## src/rtl/registers.sv

```systemverilog
// 32 x 32-bit general-purpose register file: two combinational read ports (A, B)
// and one clocked write port (C). Register 0 always reads as zero.
module registers #(
   parameter int DATA_WIDTH = 32,
   parameter int ADDR_WIDTH = 5
) (
   input  logic                  clock,
   input  logic                  reset,
   input  logic [ADDR_WIDTH-1:0] addra,
   output logic [DATA_WIDTH-1:0] dataa,
   input  logic [ADDR_WIDTH-1:0] addrb,
   output logic [DATA_WIDTH-1:0] datab,
   input  logic                  enc,
   input  logic [ADDR_WIDTH-1:0] addrc,
   input  logic [DATA_WIDTH-1:0] datac
);

   localparam int NUM_REGS = 2 ** ADDR_WIDTH;

   logic [DATA_WIDTH-1:0] regs [NUM_REGS];
   logic                  write_hit;

   // Writes aimed at r0 are dropped here so the storage for r0 stays zero.
   assign write_hit = enc && (addrc != '0);

   always_ff @(posedge clock or posedge reset) begin
      if (reset) begin
         for (int i = 0; i < NUM_REGS; i++) begin
            regs[i] <= '0;
         end
      end else if (write_hit) begin
         regs[addrc] <= datac;
      end
   end

   // No write-to-read bypass: a read of the address being written shows the old
   // value until the clock edge commits the new one.
   always_comb begin
      dataa = '0;
      datab = '0;
      if (!reset && (addra != '0)) begin
         dataa = regs[addra];
      end
      if (!reset && (addrb != '0)) begin
         datab = regs[addrb];
      end
   end

endmodule

```

## config.mk

```make
export PLATFORM = ihp-sg13g2
export DESIGN_NAME = registers
export DESIGN_NICKNAME = d
export VERILOG_FILES = /design/src/rtl/registers.sv
export SDC_FILE = /design/constraint.sdc
export NUM_CORES = 2
export LEC_CHECK = 0
export BUFFER_PORTS_ARGS = -buffer_cell sg13g2_buf_2
export CAP_MARGIN = 20
export CELL_PAD_IN_SITES_DETAIL_PLACEMENT = 1
export CELL_PAD_IN_SITES_GLOBAL_PLACEMENT = 2
export CORE_ASPECT_RATIO = 1.5
export CORE_MARGIN = 20
export CORE_UTILIZATION = 40
export DETAILED_ROUTE_END_ITERATION = 7
export PLACE_DENSITY = 0.78
export SYNTH_ARGS = -nofsm -noshare
export SYNTH_HDL_FRONTEND = slang
export SYNTH_SLANG_ARGS = --single-unit
```

## constraint.sdc

```tcl
create_clock -name clock -period 22.9 [get_ports clock]
set_clock_uncertainty 0.05 [all_clocks]
set_input_delay 2.29 -clock clock [delete_from_list [all_inputs] [get_ports clock]]
set_output_delay 2.29 -clock clock [all_outputs]
set_load 0.01 [all_outputs]
```

## ihp-sg13g2_excerpts/config.mk

```make
# Excerpt of ihp-sg13g2/config.mk
# The design's config.mk overrides what is set with ?=.
export DONT_USE_CELLS += \
sg13g2_lgcp_1 \
sg13g2_sighold \
sg13g2_slgcp_1 \
sg13g2_dfrbp_2
export IO_PLACER_V ?= Metal2
export IO_PLACER_H ?= Metal3
export MIN_ROUTING_LAYER    ?= Metal2
export MAX_ROUTING_LAYER    ?= Metal5
```

## ihp-sg13g2_excerpts/tech.lef

```lef
# Excerpt of ihp-sg13g2/lef/sg13g2_tech.lef
LAYER Metal1
  TYPE ROUTING ;
  DIRECTION HORIZONTAL ;
  PITCH 0.42 ;
  WIDTH 0.16 ;
END Metal1
LAYER Metal2
  TYPE ROUTING ;
  DIRECTION VERTICAL ;
  PITCH 0.48 ;
  WIDTH 0.20 ;
END Metal2
LAYER Metal3
  TYPE ROUTING ;
  DIRECTION HORIZONTAL ;
  PITCH 0.42 ;
  WIDTH 0.20 ;
END Metal3
LAYER Metal4
  TYPE ROUTING ;
  DIRECTION VERTICAL ;
  PITCH 0.48 ;
  WIDTH 0.20 ;
END Metal4
LAYER Metal5
  TYPE ROUTING ;
  DIRECTION HORIZONTAL ;
  PITCH 0.42 ;
  WIDTH 0.20 ;
END Metal5
# Excerpt of ihp-sg13g2/lef/sg13g2_stdcell.lef
SITE CoreSite
  CLASS CORE ;
  SIZE 0.48 BY 3.78 ;
END CoreSite
```

## ihp-sg13g2_excerpts/setRC.tcl

```tcl
# Excerpt of ihp-sg13g2/setRC.tcl
# kohm/um and pF/um, for estimates until the routed wires are extracted.
set_layer_rc -layer Metal2 -resistance 2.53519E-03 -capacitance 1.69121E-04
set_layer_rc -layer Metal3 -resistance 1.54329E-03 -capacitance 1.82832E-04
set_layer_rc -layer Metal4 -resistance 6.31424E-04 -capacitance 1.66454E-04
set_layer_rc -layer Metal5 -resistance 6.84051E-04 -capacitance 8.57431E-05
set_wire_rc -signal -resistance 2.07259E-03 -capacitance 1.73072E-04
set_wire_rc -clock -resistance 2.48603E-03 -capacitance 1.44812E-04
```

## ihp-sg13g2_excerpts/cells.lib

```liberty
/* An excerpt, not the whole library; the values are those that the flow read. It holds, for a
   selection of cell families, the type with the most total area after synthesis. Some cells of the
   worst setup path after synthesis are included. Some of that path's arcs have their delay table,
   with only the index points near the path's slews and loads. Where several tables fit an arc's
   edges, the slowest sets its delay; tables that set no delay on this path are left out. Further
   tables are examples, with their first few index points only. Everything else is left out. */
/* ihp-sg13g2/lib/sg13g2_stdcell_typ_1p20V_25C.lib */
library (sg13g2_stdcell_typ_1p20V_25C) {
  delay_model : table_lookup;
  capacitive_load_unit (1,pf);
  leakage_power_unit : "1pW";
  time_unit : "1ns";
  voltage_unit : "1V";
  nom_temperature : 25;
  nom_voltage : 1.2;
  operating_conditions (sg13g2_stdcell_typ_1p20V_25C) {
    process : 1;
    temperature : 25;
    voltage : 1.2;
  }
  lu_table_template (TIMING_DELAY_7x7ds1) {
    variable_1 : input_net_transition;
    variable_2 : total_output_net_capacitance;
  }
  power_lut_template (passive_POWER_7x1ds1) {
    variable_1 : input_transition_time;
  }
  cell (sg13g2_a221oi_1) {
    area : 14.5152;
    cell_leakage_power : 157.856;
    pin (Y) {
      direction : "output";
      function : "!((A1*A2)+(B1*B2)+C1)";
      max_capacitance : 0.3;
    }
    pin (A1) {
      direction : "input";
      capacitance : 0.00296655;
    }
    pin (A2) {
      direction : "input";
      capacitance : 0.00300247;
    }
    pin (B1) {
      direction : "input";
      capacitance : 0.00292453;
    }
    pin (B2) {
      direction : "input";
      capacitance : 0.00302059;
    }
    pin (C1) {
      direction : "input";
      capacitance : 0.0028559;
    }
  }
  cell (sg13g2_a22oi_1) {
    area : 10.8486;
    pin (Y) {
      direction : "output";
      function : "!((A1*A2)+(B1*B2))";
      max_capacitance : 0.3;
      timing () {
        related_pin : "B1";
        timing_sense : negative_unate;
        timing_type : combinational;
        when : "(A1 * !A2)";
        cell_rise (TIMING_DELAY_7x7ds1) {
          index_1 ("0.6408, 1.263, 2.5074");
          index_2 ("0.001, 0.0234, 0.039");
          values ( \
            "0.176961, 0.416226, 0.535882", \
            "0.227735, 0.547114, 0.701041", \
            "0.292571, 0.718108, 0.926576" \
          );
        }
      }
    }
    pin (A1) {
      direction : "input";
      capacitance : 0.00310361;
    }
    pin (A2) {
      direction : "input";
      capacitance : 0.00309569;
    }
    pin (B1) {
      direction : "input";
      capacitance : 0.00303787;
    }
    pin (B2) {
      direction : "input";
      capacitance : 0.00301539;
    }
  }
  cell (sg13g2_buf_2) {
    area : 9.072;
    pin (X) {
      direction : "output";
      function : "A";
      max_capacitance : 0.6;
      timing () {
        related_pin : "A";
        timing_sense : positive_unate;
        timing_type : combinational;
        cell_rise (TIMING_DELAY_7x7ds1) {
          index_1 ("0.0186, 0.0966");
          index_2 ("0.36, 0.6");
          values ( \
            "0.562233, 0.895548", \
            "0.601202, 0.934418" \
          );
        }
      }
    }
    pin (A) {
      direction : "input";
      capacitance : 0.00261926;
    }
  }
  cell (sg13g2_buf_4) {
    area : 14.5152;
    pin (X) {
      direction : "output";
      function : "A";
      max_capacitance : 1.2;
      timing () {
        related_pin : "A";
        timing_sense : positive_unate;
        timing_type : combinational;
        cell_fall (TIMING_DELAY_7x7ds1) {
          index_1 ("0.0186, 0.0966, 0.174");
          index_2 ("0.001, 0.0936");
          values ( \
            "0.0624446, 0.126646", \
            "0.0998451, 0.165055", \
            "0.124525, 0.191821" \
          );
        }
      }
    }
    pin (A) {
      direction : "input";
      capacitance : 0.00370215;
    }
  }
  cell (sg13g2_buf_8) {
    area : 23.5872;
    cell_leakage_power : 692.69;
    pin (X) {
      direction : "output";
      function : "A";
      max_capacitance : 2.4;
    }
    pin (A) {
      direction : "input";
      capacitance : 0.00856578;
    }
  }
  cell (sg13g2_dfrbpq_1) {
    area : 48.9888;
    cell_leakage_power : 510.516;
    pin (Q) {
      direction : "output";
      function : "IQ";
      max_capacitance : 0.3;
    }
    pin (CLK) {
      direction : "input";
      capacitance : 0.00276968;
      internal_power () {
        rise_power (passive_POWER_7x1ds1) {
          index_1 ("0.0186, 0.0966");
          values ( \
            "0.0110468, 0.0106605" \
          );
        }
      }
    }
    pin (D) {
      direction : "input";
      capacitance : 0.00141962;
    }
    pin (RESET_B) {
      direction : "input";
      capacitance : 0.00508666;
    }
    ff (IQ,IQN) {
      clear : "RESET_B'";
      clocked_on : "CLK";
      next_state : "D";
    }
  }
  cell (sg13g2_inv_1) {
    area : 5.4432;
    pin (Y) {
      direction : "output";
      function : "!(A)";
      max_capacitance : 0.3;
      timing () {
        related_pin : "A";
        timing_sense : negative_unate;
        timing_type : combinational;
        cell_rise (TIMING_DELAY_7x7ds1) {
          index_1 ("0.0186, 0.0966, 0.174");
          index_2 ("0.001, 0.0234");
          values ( \
            "0.0205647, 0.0848969", \
            "0.0398334, 0.127379", \
            "0.0494593, 0.16103" \
          );
        }
      }
    }
    pin (A) {
      direction : "input";
      capacitance : 0.00286745;
    }
  }
  cell (sg13g2_mux2_1) {
    area : 18.144;
    cell_leakage_power : 246.339;
    pin (X) {
      direction : "output";
      function : "(!S*A0)+(S*A1)";
      max_capacitance : 0.3;
    }
    pin (A0) {
      direction : "input";
      capacitance : 0.00278055;
    }
    pin (A1) {
      direction : "input";
      capacitance : 0.00288461;
    }
    pin (S) {
      direction : "input";
      capacitance : 0.00505031;
    }
  }
  cell (sg13g2_nand2_1) {
    area : 7.2576;
    pin (Y) {
      direction : "output";
      function : "!(A*B)";
      max_capacitance : 0.3;
      timing () {
        related_pin : "A";
        timing_sense : negative_unate;
        timing_type : combinational;
        cell_fall (TIMING_DELAY_7x7ds1) {
          index_1 ("0.6408, 1.263, 2.5074");
          index_2 ("0.001, 0.0234");
          values ( \
            "0.108238, 0.339725", \
            "0.142924, 0.458353", \
            "0.191579, 0.617376" \
          );
        }
      }
    }
    pin (A) {
      direction : "input";
      capacitance : 0.00288593;
    }
    pin (B) {
      direction : "input";
      capacitance : 0.00297812;
    }
  }
}
```

**Cells and area after synthesis, for the excerpt's cell types**

Cells by type:

| cell type | count | area (um^2) |
|---|---|---|
| dfrbpq_1 | 992 | 48,596.9 |
| mux2_1 | 1,271 | 23,061.0 |
| buf_8 | 209 | 4,929.7 |
| a221oi_1 | 92 | 1,335.4 |
| buf_4 | 76 | 1,103.2 |
| a22oi_1 | 63 | 683.5 |
| nand2_1 | 69 | 500.8 |
| buf_2 | 32 | 290.3 |
| inv_1 | 5 | 27.2 |
| types not in the excerpt (25) | 1,043 | 22,197.4 |
| total | 3,852 | 102,725.3 |

**Cell delays on the worst setup path before layout**

No wires, ideal clock.

- Path type: input port to output port
- Arrival at the input port: 2.2900 ns

Arc by arc:

| cell type | arc | transitions | input transition (ns) | load capacitance (pF) | arc delay (ns) |
|---|---|---|---|---|---|
| buf_4 | A -> X | fall -> fall | 0.0000 | 0.0282 | 0.0723 |
| inv_1 | A -> Y | fall -> rise | 0.0356 | 0.0058 | 0.0395 |
| buf_2 | A -> X | rise -> rise | 0.0347 | 5.0826 | 7.1288 |
| nand2_1 | A -> Y | rise -> fall | 10.2845 | 0.0177 | 1.3254 |
| a22oi_1 | B1 -> Y | fall -> rise | 1.3964 | 0.0100 | 0.3676 |

- Data arrival time: 11.2236 ns
- Data required time: 20.5600 ns
- Setup slack: 9.3364 ns

==> Implementation_results.wiki <==
{| class="wikitable"
! Metric !! Value
|-
| Result of the run || finished, violations left
|-
| Failing checks || fanout limit
|-
| DRC marker count from the first detailed-route iteration || roughly 2500
|-
| Largest family of logic cells by synthesized area || multiplexers
|-
| Kind of end point of the critical path || output pin
|-
| TritonCTS clock tree || done
|-
| Site row count || roughly 160
|-
| Worst skew pair latency || about 0.41 ns
|-
| Final-stage net count || between 4000 and 5000
|-
| Crit-path max FO || 8
|-
| Routed vias || between 30000 and 40000
|-
| Count of inserted antenna diode cells || 0
|-
| Unrepaired setup endpoints after global routing || no
|-
| Fraction of layout instances using a drive strength above 1 || under 10%
|-
| Cell at the root of the clock tree || sg13g2_buf_16
|-
| Finished Layout Cells || between 4000 and 5000
|-
| Number of clock sinks || around 990
|-
| DP Cell Count || approximately 4200
|-
| Total DRC errors in the routed layout || 0
|-
| Most frequent cell on the critical path || sg13g2_buf_1
|-
| Number of clock buffers inserted by TritonCTS || 173
|-
| Post-synthesis to final-layout area growth || 5.42%
|-
| Cell Pwr Density || 49.4 mW/mm^2
|-
| Antenna violations before repair || 3
|-
| Number of pins with negative max-slew slack in the final report || 0
|-
| Worst vdd rail ir drop || approximately 0.76 mV
|-
| Via count of the first global-routing pass || approximately 38000
|-
| Max FFs per register || just under 1000
|-
| Cells along the critical path || buf_2 > buf_1 > buf_1 > buf_1 > buf_1 > buf_1 > buf_1 > buf_1 > buf_1 > buf_1 > mux4_1 > mux2_1 > a221oi_1 > a21oi_1 > buf_2
|-
| Start-to-end type of the worst setup path || in -> out
|-
| Static Leakage || roughly 9.7 uW
|-
| Synthesized Nets || approximately 3900
|-
| Max-fanout violation count || 1
|-
| Final hold violation count || 0
|-
| H-tree Lvls || 5
|-
| Synthesized cell area || 0.103 mm^2
|-
| Detailed-route wire length || 266000 um
|-
| Flops & latches, synth || just under 1000
|-
| Number of setup buffers added after CTS || 0
|-
| Endpoint arrival time on the critical path || 5.62 ns
|-
| Library cell contributing the largest single delay on the critical path || sg13g2_buf_1
|-
| Detailed-placement wirelength estimate || roughly 200000 um
|-
| Average wire per standard cell || 61.1 um
|-
| Number of optimization iterations in the first detailed-route pass || 5
|-
| Routability congestion estimate from global placement || ~0.5
|-
| Maximum number of pins on one net before global-route repair || 17
|-
| Xor-xnor portion of the synthesized cell area || 0%
|-
| Final setup violation count || 0
|-
| Total number of tap cells || 0
|-
| Overall die area || around 0.3 mm^2
|-
| Largest Register || regs
|-
| Max-cap viol count || 0
|-
| Max Fclk || around 0.13 GHz
|-
| Horizontal extent of the die || about 450 um
|-
| Die span in y || 661 um
|-
| Core Region || around 0.25 mm^2
|-
| Worst slew margin relative to its limit || 49.0%
|-
| Wire length of the first global-routing pass || ~370000 um
|-
| Mux cell area share after synthesis || approximately 37%
|-
| Worst path required time || just over 20 ns
|-
| Total buffers and inverters traversed by the critical path || 11
|-
| Compound-Gate Fraction of Synth Area || between 3 and 4%
|-
| Type of the tightest min-delay check || reg -> reg
|-
| Initial core utilization || around two fifths
|-
| Overall track demand over capacity in global routing || between 10% and 20%
|-
| Dominant synthesized flop cell || sg13g2_dfrbpq_1
|-
| Startpoint types || primary input
|-
| Number of antenna-violating nets in the routed design || 0
|-
| Count of distinct cell types in the synthesized netlist || 34
|-
| Quantity of I/O buffers inserted on ports || approximately 110
|-
| Simple logic cell fraction of the synthesized area || under 10%
|-
| Crit path max-delay family || buffers and inverters
|-
| Seq/Total Area, Yosys || 47.3%
|-
| Count of pins on the block boundary || 114
|-
| Post-route clock period utilization || between 30% and 40%
|-
| Top flop regs || regs: 992 flops
|-
| Delay of the slowest critical-path stage || around 0.31 ns
|-
| Clock slew at reported path FFs || approximately 0.02 ns
|-
| Mean instance size in the synthesized netlist || 26.7 um^2
|-
| Clk buf depth || 4
|-
| Hold-fix buffer count after cts || 0
|-
| Slew at the pin with the worst max-slew slack || between 1 and 1.5 ns
|-
| Final TNS setup || 0 ns
|-
| Gate count of the mapped netlist || slightly below 4000
|-
| Resize count post-CTS || 0
|-
| Warnings from Yosys || 1
|-
| Tmin final || approximately 8 ns
|-
| Via-to-Cell Ratio || between 8 and 9
|-
| Global route overflow || 0
|}
placed cells by master (no fill, tap or decap):
| master | n |
|---|---|
| sg13g2_a21o_1 | 9 |
| sg13g2_a21oi_1 | 49 |
| sg13g2_a21oi_2 | 1 |
| sg13g2_a221oi_1 | 92 |
| sg13g2_a22oi_1 | 63 |
| sg13g2_and2_1 | 2 |
| sg13g2_and4_1 | 3 |
| sg13g2_buf_1 | 702 |
| sg13g2_buf_16 | 177 |
| sg13g2_buf_2 | 113 |
| sg13g2_dfrbpq_1 | 992 |
| sg13g2_inv_1 | 5 |
| sg13g2_inv_2 | 1 |
| sg13g2_mux2_1 | 1271 |
| sg13g2_mux4_1 | 404 |
| sg13g2_nand2_1 | 69 |
| sg13g2_nand2_2 | 3 |
| sg13g2_nand2b_1 | 50 |
| sg13g2_nand2b_2 | 2 |
| sg13g2_nand3_1 | 36 |
| sg13g2_nand3b_1 | 2 |
| sg13g2_nor2_1 | 93 |
| sg13g2_nor2_2 | 4 |
| sg13g2_nor2b_1 | 38 |
| sg13g2_nor2b_2 | 6 |
| sg13g2_nor3_1 | 9 |
| sg13g2_nor3_2 | 18 |
| sg13g2_nor4_1 | 4 |
| sg13g2_nor4_2 | 14 |
| sg13g2_o21ai_1 | 109 |
| sg13g2_or2_1 | 11 |
| sg13g2_or4_1 | 6 |
cell usage after synthesis (27+ instances only):
cell type	number	area (um^2)
sg13g2_a22oi_1	63	683
sg13g2_buf_8	209	4930
sg13g2_buf_4	76	1100
sg13g2_a21oi_1	49	445
sg13g2_a221oi_1	92	1340
sg13g2_nor2b_1	38	345
sg13g2_mux4_1	404	15400
sg13g2_buf_1	142	1030
sg13g2_mux2_1	1271	23100
sg13g2_buf_16	27	1220
sg13g2_nand2b_1	50	454
sg13g2_nand3_1	36	327
sg13g2_nor2_1	93	675
sg13g2_o21ai_1	109	989
sg13g2_dfrbpq_1	992	48600
sg13g2_nand2_1	69	501
sg13g2_buf_2	32	290
path summary, 6_finish.rpt:
path / slack (ns) / endpoint / cells past startpoint / start
max reg2reg: 22.37 / regs[715] / 1 / regs[715]
max: 14.94 / datab[28] / 15 / addrb[1]
min in group asynchronous: 2.17 / regs[949] / 2 / reset
min: 0.28 / regs[302] / 1 / regs[302]
max in group asynchronous: 17.42 / regs[761] / 14 / reset
min reg2reg: 0.28 / regs[302] / 1 / regs[302]
metrics by stage:
stage / utilization, % / area (um^2) / power, uW / worst slack, ns / hold slack, ns
after floorplan: - / 103000 / 3540 / 9.34 / 0.256
after global placement: 39.4 / 100000 / 3620 / 14.96 / 0.268
after detailed placement: 39.4 / 100000 / 3650 / 14.95 / 0.273
after CTS: 42.5 / 108000 / 5330 / 14.94 / 0.281
after global routing: 42.5 / 108000 / 5470 / 14.71 / 0.286
final: 42.5 / 108000 / 5350 / 14.94 / 0.278
where the power goes:
group | switching [uW] | internal [uW]
sequential | 182 | 2780
combinational | 271 | 409
clock | 570 | 1130
metal layers:
metal | routed length, um | vias up | track usage, % | share of wire [%]
Metal1 | - | 16872 | - | -
Metal2 | 142000 | 19001 | 28.2 | 53
Metal3 | 115000 | 979 | 17.4 | 43
Metal5 | 212 | - | 0.00896 | 0.080
Metal4 | 8930 | 16 | 0.387 | 3.4
logic make-up (layout without fill, tap and decap cells):
logic type | count (synthesis) | in the layout
muxes | 1675 | 1675
and+or+nand+nor | 370 | 370
AOI/OAI and AO/OA | 323 | 323
DFF | 992 | 992
buffers and inverters | 492 | 998
area by class of cell:
| type | count | area (um^2) |
|---|---|---|
| fill | 15306 | 146000 |
| sequential | 992 | 48600 |
| timing repair buffer | 815 | 6120 |
| inverter | 6 | 34.5 |
| multi-input combinational | 2368 | 45500 |
| clock buffer | 177 | 8030 |
(Power assumes the default switching activity.)
